File: src/rtl/nibble_serial_addsub_ctrl.sv
// nibble_serial_addsub_ctrl
//   Wide add/subtract built from one 4-bit slice that is reused once per clock.
//   Nibbles are processed LSB first, and the carry is chained between them.
//   A W-bit operation takes NIBBLES cycles in RUN plus one DONE cycle.
//
// Parameters
//   NIBBLES   operand width in nibbles (W = 4*NIBBLES), 2..16
//
// Ports
//   clk, rst_n    rising-edge clock, asynchronous active-low reset
//   start         request, accepted only in IDLE or DONE
//   subtract      0: a+b, 1: a-b (latched with start)
//   a, b          W-bit operands (latched with start)
//   busy          high while nibbles are being processed
//   done          one-cycle pulse; result/cout/overflow are valid from this cycle
//   result        registered W-bit result, held until the next done
//   cout          final carry out (for subtract, 1 = no borrow)
//   overflow      signed two's-complement overflow
//
// Build option
//   SATURATE_EN   when defined, unsigned saturation is applied to result
//                 (cout and overflow stay raw)

module nibble_serial_addsub_ctrl #(
    parameter int NIBBLES = 4
) (
    input  logic                 clk,
    input  logic                 rst_n,
    input  logic                 start,
    input  logic                 subtract,
    input  logic [4*NIBBLES-1:0] a,
    input  logic [4*NIBBLES-1:0] b,
    output logic                 busy,
    output logic                 done,
    output logic [4*NIBBLES-1:0] result,
    output logic                 cout,
    output logic                 overflow
);
    localparam int W     = 4 * NIBBLES;
    localparam int IDX_W = $clog2(NIBBLES);

    typedef enum logic [1:0] {IDLE, RUN, DONE} state_t;

    state_t state, state_nxt;

    logic [W-1:0]     a_q, b_q, acc;
    logic             sub_q, carry;
    logic [IDX_W-1:0] idx;

    logic             take, last;
    logic [3:0]       bx;
    logic [4:0]       sum5;
    logic [W-1:0]     raw_res, res_wr;

    assign take = start && (state == IDLE || state == DONE);
    assign last = (idx == IDX_W'(NIBBLES - 1));

    // The operand registers shift right, so the current nibble is always in bits [3:0].
    // The +1 for subtract enters only through the initial carry.
    assign bx   = b_q[3:0] ^ {4{sub_q}};
    assign sum5 = {1'b0, a_q[3:0]} + {1'b0, bx} + {4'b0, carry};

    // The accumulator fills from the top. After the last nibble, nibble 0 sits at the bottom.
    assign raw_res = {sum5[3:0], acc[W-1:4]};

`ifdef SATURATE_EN
    always_comb begin
        res_wr = raw_res;
        if (!sub_q && sum5[4])
            res_wr = '1;
        else if (sub_q && !sum5[4])
            res_wr = '0;
    end
`else
    assign res_wr = raw_res;
`endif

    assign busy = (state == RUN);
    assign done = (state == DONE);

    always_comb begin
        state_nxt = state;
        case (state)
            IDLE:    if (start) state_nxt = RUN;
            RUN:     if (last)  state_nxt = DONE;
            DONE:    state_nxt = start ? RUN : IDLE;
            default: state_nxt = IDLE;
        endcase
    end

    always_ff @(posedge clk or negedge rst_n) begin
        if (!rst_n) state <= IDLE;
        else        state <= state_nxt;
    end

    always_ff @(posedge clk or negedge rst_n) begin
        if (!rst_n) begin
            a_q      <= '0;
            b_q      <= '0;
            acc      <= '0;
            sub_q    <= 1'b0;
            carry    <= 1'b0;
            idx      <= '0;
            result   <= '0;
            cout     <= 1'b0;
            overflow <= 1'b0;
        end else if (take) begin
            a_q   <= a;
            b_q   <= b;
            sub_q <= subtract;
            carry <= subtract;
            idx   <= '0;
        end else if (state == RUN) begin
            a_q   <= a_q >> 4;
            b_q   <= b_q >> 4;
            acc   <= raw_res;
            carry <= sum5[4];
            idx   <= idx + 1'b1;
            if (last) begin
                result   <= res_wr;
                cout     <= sum5[4];
                // The carry into the MSB bit is recovered from the sum bit:
                // c3 = a3 ^ b3 ^ s3.
                overflow <= a_q[3] ^ bx[3] ^ sum5[3] ^ sum5[4];
            end
        end
    end

endmodule

File: config.mk
export PLATFORM = asap7
export DESIGN_NAME = nibble_serial_addsub_ctrl
export DESIGN_NICKNAME = d
export VERILOG_FILES = /design/src/rtl/nibble_serial_addsub_ctrl.sv
export SDC_FILE = /design/constraint.sdc
export NUM_CORES = 1
export LEC_CHECK = 0
export BUFFER_PORTS_ARGS = -buffer_cell BUFx2_ASAP7_75t_R
export CAP_MARGIN = 15
export CORE_ASPECT_RATIO = 2
export CORE_UTILIZATION = 40
export CORNER = TC
export CTS_CLUSTER_DIAMETER = 30
export DETAILED_ROUTE_END_ITERATION = 10
export GPL_TIMING_DRIVEN = 0
export PLACE_DENSITY_LB_ADDON = 0.3
export SLEW_MARGIN = 15
export SYNTH_ARGS = -nofsm -noshare
export SYNTH_HDL_FRONTEND = slang
export SYNTH_SLANG_ARGS = --single-unit
File: constraint.sdc
# times in ps, capacitances in fF
create_clock -name clk -period 450 [get_ports clk]
set_input_delay 45 -clock clk [delete_from_list [all_inputs] [get_ports clk]]
set_output_delay 45 -clock clk [all_outputs]
set_load 5 [all_outputs]
---- After elaboration in Yosys (flattened, before gate mapping) ----
Cells that the tools add are included.
word-level totals
  register bits ........................... 72
  bits in latches ......................... 0
  memory bits (writable) .................. 0
  memory bits (read-only) ................. 0
  logic and storage cells ................. 42
  memories kept ........................... 0
operators by class
  add/sub/neg operators ................... 3
  multipliers ............................. 0
  divide/modulo/power cells ............... 0
  order comparisons ....................... 0
  equality and inequality tests ........... 5
  shift operators ......................... 0
  multiplexer cells ....................... 12
  bitwise gates (word level) .............. 5
  reduce and logical (&&, ||, !) cells .... 7
operators by type and width
  cell                                                  number
  2-to-1 mux 16 bit                                     4
  2-to-1 mux 2 bit                                      4
  one-hot mux 2 bit (3 select lines)                    1
  adder 4 x 4 -> 5 bit                                  1
  adder 5 x 1 -> 5 bit                                  1
  equality test 2 bit (second input constant)           2
  AND reduction 2 bit                                   2
  bitwise XOR 4 bit                                     1
  2-to-1 mux 1 bit                                      3
  AND reduction 3 bit                                   1
  bitwise XOR 1 bit                                     3
  adder 2 x 1 -> 2 bit (second input constant)          1
  equality test 2 x 1 -> 1 bit (second input constant)  1
  logical NOT 2 bit                                     1
  != test 2 x 1 -> 1 bit (second input constant)        1
  != test 2 bit (second input constant)                 1
  nonzero test 2 bit                                    1
  logical AND 1 bit                                     1
  logical OR 1 bit                                      1
  NOT 1 bit                                             1

---- Logic depth before layout (Yosys ltp) ----
Gate-level depths: netlist (run 1).
  word-level depth ........................ 5
  depth in mapped cells ................... 10
  gate-level depth less buffers ........... 9

---- Worst setup path after synthesis (run 1) ----
No wires, ideal clock.
  kind .................................... register to register
  start point ............................. reg sub_q
  end point ............................... reg acc[15]
  arrival ................................. 342.7 ps
  required time ........................... 430.3 ps
  setup slack ............................. 87.6 ps
  cell stages (with the launch flop) ...... 11
  cells stage by stage .................... DFFASRHQNx1 -> BUFx6f -> XNOR2x2 -> FAx1 -> INVx1 -> FAx1 -> INVx1 -> FAx1 -> XNOR2x2 -> XNOR2x2 -> AO21x1
between the ends
  word-level cells in the longest chain between the ends .. 3
ends and longest elaborated chain
  item                      RTL line  source
  start: declaration        47        logic sub_q, carry;
  start signal: assignment  110       sub_q <= subtract;
  bitwise XOR 4 bit         60        assign bx = b_q[3:0] ^ {4{sub_q}};
  adder 4 x 4 -> 5 bit      61        assign sum5 = {1'b0, a_q[3:0]} + {1'b0, bx} + {4'b0, carry};
  adder 5 x 1 -> 5 bit      61
  end signal: assignment    116       acc <= raw_res;
  end: declaration          46        logic [W-1:0] a_q, b_q, acc;
No other way between the ends.
A chain may end at the register's enable or synchronous reset.

---- Final worst setup path (run 1) ----
Same ends and word-level chain as after synthesis.

==> flow_metrics.env, run 1 <==
export IMPL_firstDrtPassIters=4
export IMPL_max_stage_delay_ps=61
export IMPL_regToRegStartpoint="sub_q"
export IMPL_io_buffers=55
export IMPL_drtAntennaViolNets=0
export IMPL_arrival_ps=428
export IMPL_ir_worst_vdd_uv=3500
export IMPL_critPathKind="reg2reg"
export IMPL_p_int_mw=0.652
export IMPL_grt_busiest_layer="M3"
export IMPL_clkPwrFrac=0.129
export IMPL_period_share=0.852
export IMPL_p_sw_mw=0.419
export IMPL_required_ps=494
export IMPL_power_share_sequential=0.348
export IMPL_ctsHtreeMaxLevel=3
export IMPL_hold_viol=0
export IMPL_cts_resized=0
export IMPL_dp_hpwl_um=744
export IMPL_switching_share=0.391
export IMPL_fmax_mhz=2610
export IMPL_hp_class="in2reg"
export IMPL_die_y_um=17.3
export IMPL_setup_tns_ps=0
export IMPL_cts_root_buf="BUFx4"
export IMPL_area_growth_pct=28.7
export IMPL_drt_iter0_markers=42
export IMPL_maxCapViolCount=0
export IMPL_fin_crit_ps=383
export IMPL_setup_viol=0
export IMPL_drc=0
export IMPL_fp_coreArea_sq_um=115
export IMPL_path_max_fanout=7
export IMPL_yosysUniqueCellTypes=26
export IMPL_path_cells="BUFx6f, XNOR2x2, FAx1, INVx1, FAx1, INVx1, FAx1, XNOR2x2, XNOR2x2, AO21x1"
export IMPL_die_w_um=9.66
export IMPL_num_vias=3174
export IMPL_yosysSeqAreaShare=0.550
export IMPL_clk_pin_slew_ps=21
export IMPL_synthTopCellsByArea="DFFASRHQNx1 55%, AO21x1 5.2%, NAND2x1 5.2%"
export IMPL_synthArstFlopShare=1.00
export IMPL_grt_overflow_total=0
export IMPL_cts_buffer_depth=2
export IMPL_ys_seq_elements=68
export IMPL_drive_above_1_share=0.327
export IMPL_postPlaceCellArea_sq_um=57.7
export IMPL_grt_setup_unrepaired="false"
export IMPL_cts_made_buffers=9
export IMPL_m2_usage=0.132
export IMPL_viasPerCell=5.62
export IMPL_slew_limit_headroom=0.660
export IMPL_crit_path_start_kind="flip-flop"
export IMPL_place_gp_congestion=0.541
export IMPL_p_per_area_nw_per_um2=17800
export IMPL_setup_ws_ps=66.8
export IMPL_yosys_top_cells_count="68 x DFFASRHQNx1, 48 x INVx1, 28 x AO21x1, 28 x NAND2x1, 16 x OA21x2"
export IMPL_drt_total_wl_um=950
export IMPL_nets=487
export IMPL_pre_cts_ws_ps=68.2
export IMPL_grt_total_usage=0.0750
export IMPL_slowest_stage="DFFASRHQNx1"
export IMPL_yosysWarnings=1
export IMPL_clkSinkCount=68
export IMPL_pin_count=56
export IMPL_synth_most_common_cell="DFFASRHQNx1"
export IMPL_combPwrFrac=0.523
export IMPL_critPathLaunch="sub_q"
export IMPL_hp_start="subtract"
export IMPL_endpoint_kind="flip-flop"
export IMPL_skew_ps=4.34
export IMPL_synth_top_cell_by_area="DFFASRHQNx1"
export IMPL_gr_usage_m4=0.0235
export IMPL_diodes=0
export IMPL_maxSlewViolCount=0
export IMPL_worst_slew_pin_slew_ps=109
export IMPL_grt_pass1_vias=3175
export IMPL_cts_setup_buffers=0
export IMPL_netlist_area_sq_um=46.9
export IMPL_start_util=0.407
export IMPL_num_rows=56
export IMPL_synth_cells=303
export IMPL_die_area_sq_um=167
export IMPL_cts_tree="done"
export IMPL_clock_latency_ps=63
export IMPL_netlist_area_leader_share=0.550
export IMPL_finish_utilization=0.524
export IMPL_status="completed"
export IMPL_fin_area_sq_um=60.3
export IMPL_syn_area_per_cell_sq_um=0.155
export IMPL_wire_per_inst_um=1.68
export IMPL_grt_max_degree=27
export IMPL_grt_util_m3=0.178
export IMPL_grt_pass1_wl_um=1520
export IMPL_ys_flop_type="DFFASRHQNx1"
export IMPL_static_leakage_power_nw=36.5
per-stage QoR:
| step | hold WS, ps | total power [mW] | instances |
|---|---|---|---|
| after floorplan | 23.8 | 0.843 | 370 |
| after global placement | 59.8 | 0.928 | 537 |
| after detailed placement | 60.1 | 0.939 | 539 |
| after CTS | 0.0153 | 1.08 | 561 |
| after global routing | 1.00 | 1.11 | 565 |
| final | 4.46 | 1.07 | 565 |
area by class of cell:
class	instances	area (sq um)
Fill cell	624	54.8
Buffer	20	1.72
Inverter	50	2.23
Clock inverter	2	0.146
Multi-Input combinational cell	164	17.1
Timing Repair Buffer	67	5.32
Sequential cell	68	25.8
Tie cell	68	2.97
Tap cell	112	3.27
Clock buffer	14	1.78
worst paths after layout:
check,slack [ps],to,cells past startpoint
worst max-delay path,67,acc[15],10
worst min-delay path,4,sub_q,2
worst max register to register,67,acc[15],10
worst min register to register,59,b_q[6],1
max in group asynchronous,332,a_q[5],4
min in group asynchronous,8,result[3],2
kinds of logic after synthesis:
logic type,after synthesis,share of synthesized area
compound gates,91,0.210
buf+inv,70,0.0843
flops,68,0.550
simple gates,63,0.118
xor+xnor,7,0.0246
fa+ha+maj,3,0.0131
other cells,1,0.000933
layer usage:
metal  wire, um  up-vias  share of wire
M1            -     1213              -
M2          290     1781           0.31
M3          563      142           0.59
M4           60       38          0.063
M5           36        0          0.038
M6            0        0              0
M7            0        -              0
cells in the final DEF, fill, tap and decap left out, drive strengths merged:
cell	count
AND2	7
AND3	12
AO21	28
AO221	9
AO32	12
AOI21	12
BUF	101
DFFASRHQN	68
FA	3
INV	52
NAND2	28
NOR2	14
OA21	16
OA211	13
OAI21	1
OR2	1
OR3	1
TIEHI	68
XNOR2	7
power by group through the flow:
stage	combinational [mW]	sequential (mW)	clock, mW
floorplan	0.474	0.369	0
finish	0.560	0.373	0.138
global placement	0.550	0.378	0
detailed placement	0.559	0.380	0
global route	0.588	0.379	0.144
CTS	0.562	0.375	0.139
critical path: cells and delay by family (launching register included):
kind	cells	cell delay [ps]
AO/OA/AOI/OAI	1	19
flip-flops	1	61
XOR/XNOR	3	113
buffers and inverters	3	73
adder cells (fa/ha/maj)	3	99
registers in the layout, summed over array words and instances (netlist names):
name	cells
sub_q	1
a_q	16
acc	12
overflow	1
carry	1
state	2
cout	1
result	16
b_q	16
idx	2
what timing repair did:
| action | 4_1_cts | 5_1_grt |
|---|---|---|
| hold endpoints to repair | 26 | 4 |
| hold buffers | 6 | 4 |
| endpoints found under the setup margin | 0 | 0 |
Note: power is estimated with default switching activity, not from simulation.
==> run 2, diff against run 1 <==
Settings changed: CTS_CLUSTER_DIAMETER 30 to unset, REMOVE_ABC_BUFFERS set to 1.
==> run 2 against run 1 <==
- wire length fell by 8.2%
- final cell count is 3.5% lower
- combinational power fell by 4.5%
- global-route usage down 0.69 points
- clock skew down 0.25 ps
- worst hold slack improved by 0.57 ps
- critical path depth shrank 5
- non-clock buffer count decreased by 19
- via count shrank 0.88%
- flip-flop and latch count did not move
- largest power group unchanged
- utilization down 1.6 points
- clock power decreased by 4%
==> flow_metrics.env, run 2 (same netlist as run 1, synthesis figures left out) <==
export IMPL_die_area_sq_um=167
export IMPL_combPwrFrac=0.512
export IMPL_switching_share=0.388
export IMPL_grt_setup_unrepaired="false"
export IMPL_holdWs_ps=5.04
export IMPL_dp_cells=520
export IMPL_clk_pin_slew_ps=22
export IMPL_final_cell_mix="68 x DFFASRHQNx1, 68 x TIEHIx1, 64 x BUFx2"
export IMPL_p_int_mw=0.640
export IMPL_drc=0
export IMPL_grt_max_degree=69
export IMPL_num_vias=3146
export IMPL_hp_class="in2reg"
export IMPL_p_per_area_nw_per_um2=17900
export IMPL_cts_root_buf="BUFx4"
export IMPL_firstDrtPassIters=3
export IMPL_pin_count=56
export IMPL_static_leakage_power_nw=33.9
export IMPL_reg2reg_depth=9
export IMPL_place_gp_congestion=0.519
export IMPL_cts_tree="done"
export IMPL_nets=468
export IMPL_maxSlewViolCount=0
export IMPL_start_util=0.407
export IMPL_diodes=0
export IMPL_endpoint_kind="output pin"
export IMPL_io_buffers=55
export IMPL_dp_hpwl_um=608
export IMPL_total_power_mw=1.05
export IMPL_grt_pass1_vias=3063
export IMPL_critPathKind="reg2out"
export IMPL_holdPathStages=2
export IMPL_drt_total_wl_um=872
export IMPL_slew_limit_headroom=0.279
export IMPL_drive_above_1_share=0.298
export IMPL_cts_buffer_depth=2
export IMPL_hold_viol=0
export IMPL_clock_latency_ps=62
export IMPL_final_cells=545
export IMPL_biggestRegsByFlops="a_q x16, b_q x16, result x16"
export IMPL_wire_per_inst_um=1.60
export IMPL_grt_total_usage=0.0681
export IMPL_cts_made_buffers=9
export IMPL_num_rows=56
export IMPL_drtAntennaViolNets=0
export IMPL_clkPwrFrac=0.127
export IMPL_area_growth_pct=24.8
export IMPL_arrival_ps=384
export IMPL_status="completed"
export IMPL_grt_overflow_total=0
export IMPL_ir_worst_vdd_uv=3760
export IMPL_drt_iter0_markers=56
export IMPL_required_ps=405
export IMPL_finish_utilization=0.508
export IMPL_viasPerCell=5.77
export IMPL_fin_crit_ps=429
export IMPL_p_sw_mw=0.405
export IMPL_period_share=0.954
export IMPL_worst_slew_pin_slew_ps=231
export IMPL_grt_pass1_wl_um=1420
export IMPL_crit_path_start_kind="flip-flop"
export IMPL_ctsHtreeMaxLevel=3
export IMPL_clkSinkCount=68
export IMPL_path_max_fanout=13
export IMPL_fillers=627
export IMPL_die_y_um=17.3
export IMPL_die_w_um=9.66
export IMPL_fmax_mhz=2330
export IMPL_maxCapViolCount=0
export IMPL_power_share_sequential=0.362
export IMPL_skew_ps=4.10
export IMPL_setup_viol=0
export IMPL_fp_coreArea_sq_um=115
-- run 2: metal layers --
layer | routed length, um | GRT usage | vias to the layer above
M6 | 0 | 0 | 0
M5 | 39 | 0.0307 | 0
M4 | 60 | 0.0283 | 43
M7 | 0 | 0 | -
M3 | 483 | 0.145 | 132
M1 | - | - | 1173
M2 | 289 | 0.129 | 1798
-- run 2: power by group through the flow --
stage,clock [mW],sequential [mW],combinational [mW]
6_report,0.133,0.378,0.535
5_1_grt,0.140,0.384,0.563
4_1_cts,0.134,0.379,0.537
3_5_place_dp,0,0.388,0.526
3_3_place_gp,0,0.386,0.512
2_1_floorplan,0,0.378,0.440
-- run 2: worst max-delay path, stage by stage (launching register included) --
cell and delay (ps):
DFFASRHQNx1 101, NAND2x2 61, BUFx6f 36, BUFx6f 26, INVx1 42, BUFx2 46
-- run 2: repair_timing --
item | 4_1_cts | 5_1_grt
setup buffers | 2 | 0
hold buffers | 0 | 8
endpoints found under the hold margin | 0 | 8
setup endpoints to repair | 1 | 0
gates resized for setup | 1 | 0
-- run 2: cell type report --
| type | instances | area (sq um) | share of cell area |
|---|---|---|---|
| Clock buffer | 15 | 1.82 | 0.0312 |
| Timing Repair Buffer | 68 | 5.25 | 0.0897 |
| Sequential cell | 68 | 25.8 | 0.441 |
| Tie cell | 68 | 2.97 | 0.0508 |
| Inverter | 50 | 2.23 | 0.0381 |
| Tap cell | 112 | 3.27 | 0.0558 |
| Multi-Input combinational cell | 164 | 17.2 | 0.294 |
-- run 2: per-stage QoR --
step / cell area (sq um) / setup slack, ps / setup TNS (ps)
global placement: 55.4 / -119 / -929
global route: 58.5 / 2.79 / 0
detailed placement: 55.8 / 20.5 / 0
floorplan: 48.1 / -45.5 / -58.6
finish: 58.5 / 20.9 / 0
CTS: 57.9 / 20.8 / 0
-- run 2: worst paths after layout --
| path | from | slack [ps] | to |
|---|---|---|---|
| max | state[1] | 21 | busy |
| min | a[4] | 5 | a_q[4] |
| max reg2reg | sub_q | 39 | result[15] |
| min reg2reg | acc[7] | 59 | acc[7] |
| max in group asynchronous | rst_n | 382 | cout |
| min in group asynchronous | rst_n | 5 | b_q[12] |
==> run 3, diff against run 2 <==
Settings changed: CELL_PAD_IN_SITES_DETAIL_PLACEMENT set to 1, CELL_PAD_IN_SITES_GLOBAL_PLACEMENT set to 1, CORE_UTILIZATION 40 to 46, RECOVER_POWER set to 50.
==> run 3 against run 2 <==
- count of clock-buffer cells in the layout stayed put
- via count is 2.0% lower
- global-route usage is 0.89 points higher
- wire length is 1.7% higher
- critical path depth is 1 lower
- register-to-register slack better by 3 ps
- clock power is 11% lower
- sequential share of layout area is 0.43 points higher
- maximum frequency is 0.12% lower
- flip-flop and latch count stayed put
==> flow_metrics.env, run 3 (same netlist as run 1, synthesis figures left out) <==
export IMPL_ir_worst_vdd_uv=3790
export IMPL_setup_viol=0
export IMPL_postPlaceCellArea_sq_um=55.6
export IMPL_maxCapViolCount=0
export IMPL_fin_area_sq_um=57.9
export IMPL_p_per_area_nw_per_um2=17800
export IMPL_hp_class="in2reg"
export IMPL_num_vias=3082
export IMPL_drive_above_1_share=0.298
export IMPL_place_gp_congestion=0.506
export IMPL_path_max_fanout=20
export IMPL_die_w_um=9.14
export IMPL_fillers=730
export IMPL_total_power_mw=1.03
export IMPL_final_cell_mix="68 x DFFASRHQNx1, 68 x TIEHIx1, 68 x BUFx2"
export IMPL_die_area_sq_um=149
export IMPL_final_cells=537
export IMPL_dp_cells=512
export IMPL_biggestRegsByFlops="a_q x16, b_q x16, result x16"
export IMPL_worst_slew_pin_slew_ps=304
export IMPL_critPathCapture="busy"
export IMPL_drc=0
export IMPL_r2r_slack_ps=43
export IMPL_clkSinkCount=68
export IMPL_wire_per_inst_um=1.65
export IMPL_ctsHtreeMaxLevel=3
export IMPL_reg2reg_depth=9
export IMPL_maxSlewViolCount=0
export IMPL_dp_hpwl_um=644
export IMPL_cts_made_buffers=9
export IMPL_grt_max_degree=69
export IMPL_firstDrtPassIters=4
export IMPL_arrival_ps=385
export IMPL_start_util=0.472
export IMPL_drtAntennaViolNets=0
export IMPL_cts_buffer_depth=2
export IMPL_drt_iter0_markers=52
export IMPL_dr_wl_m4_um=54
export IMPL_required_ps=405
export IMPL_static_leakage_power_nw=33.2
export IMPL_num_rows=52
export IMPL_nets=467
export IMPL_status="completed"
export IMPL_setup_tns_ps=0
export IMPL_area_growth_pct=23.5
export IMPL_io_buffers=55
export IMPL_viasPerCell=5.74
export IMPL_slew_limit_headroom=0.0515
export IMPL_cts_tree="done"
export IMPL_hold_viol=0
export IMPL_fin_crit_ps=430
export IMPL_skew_ps=3.81
export IMPL_m3_length_um=516
export IMPL_regToRegEndpoint="acc[15]"
export IMPL_fmax_mhz=2330
export IMPL_clock_latency_ps=61
export IMPL_regToRegStartpoint="sub_q"
export IMPL_critPathLaunch="state[1]"
export IMPL_crit_path_start_kind="flip-flop"
export IMPL_endpoint_kind="output pin"
export IMPL_pin_count=56
export IMPL_diodes=0
export IMPL_fp_coreArea_sq_um=99.3
export IMPL_setup_ws_ps=20.4
export IMPL_pre_cts_ws_ps=45.2
export IMPL_clk_pin_slew_ps=21
export IMPL_critPathKind="reg2out"
export IMPL_m2Wirelength_um=278
export IMPL_period_share=0.955
export IMPL_die_y_um=16.3
export IMPL_drt_total_wl_um=887
export IMPL_finish_utilization=0.583
export IMPL_grt_total_usage=0.0770
export IMPL_grt_pass1_vias=3246
export IMPL_cts_root_buf="BUFx4"
export IMPL_grt_pass1_wl_um=1480
export IMPL_holdWs_ps=4.89
export IMPL_grt_setup_unrepaired="false"
export IMPL_grt_overflow_total=0
run 3: cell types whose count changed in the layout (fill, tap and decap cells not counted), sizes merged:
| cell | previous run | this run |
|---|---|---|
| INV | 50 | 51 |
| BUF | 83 | 82 |
run 3: worst min path at each step:
stage | startpoint | end | slack (ps) | cells after the start
2_1_floorplan | rst_n | a_q[0] | 24 | 0
3_3_place_gp | b_q[7] | b_q[7] | 60 | 1
3_5_place_dp | b_q[5] | b_q[5] | 60 | 1
4_1_cts | a[4] | a_q[4] | 0.4 | 2
5_1_grt | a[15] | a_q[15] | 0.4 | 2
6_report | subtract | sub_q | 5 | 2
run 3: routing by layer:
| metal | GRT usage | vias up | share of wire |
|---|---|---|---|
| M7 | 0 | - | 0 |
| M6 | 0 | 0 | 0 |
| M5 | 0.0296 | 0 | 0.042 |
| M4 | 0.0280 | 34 | 0.061 |
| M3 | 0.183 | 135 | 0.58 |
| M2 | 0.130 | 1738 | 0.31 |
| M1 | - | 1175 | - |
run 3: critical path: stages, from the launching register on:
cell	delay (ps)
DFFASRHQNx1	122
NAND2x2	64
BUFx6f	36
INVx1	45
BUFx2	47
run 3: where the power goes:
part | internal [mW] | switching, mW
clock network | 0.0601 | 0.0587
registers | 0.310 | 0.0722
logic | 0.254 | 0.276
run 3: timing repair:
item	4_1_cts	5_1_grt
gates resized for setup	1	0
setup endpoints to repair	1	0
setup buffers	0	0
hold endpoints to repair	0	9
hold buffers	0	9
run 3: cell type report:
cell class | instances | area [sq um] | share of cell area
sequential | 68 | 25.8 | 0.445
multi-input combinational | 164 | 17.2 | 0.297
timing repair buffer | 67 | 5.10 | 0.0881
tap | 104 | 3.03 | 0.0524
tie | 68 | 2.97 | 0.0513
inverter | 50 | 2.23 | 0.0385
clock buffer | 15 | 1.56 | 0.0269
clock inverter | 1 | 0.0729 | 0.00126
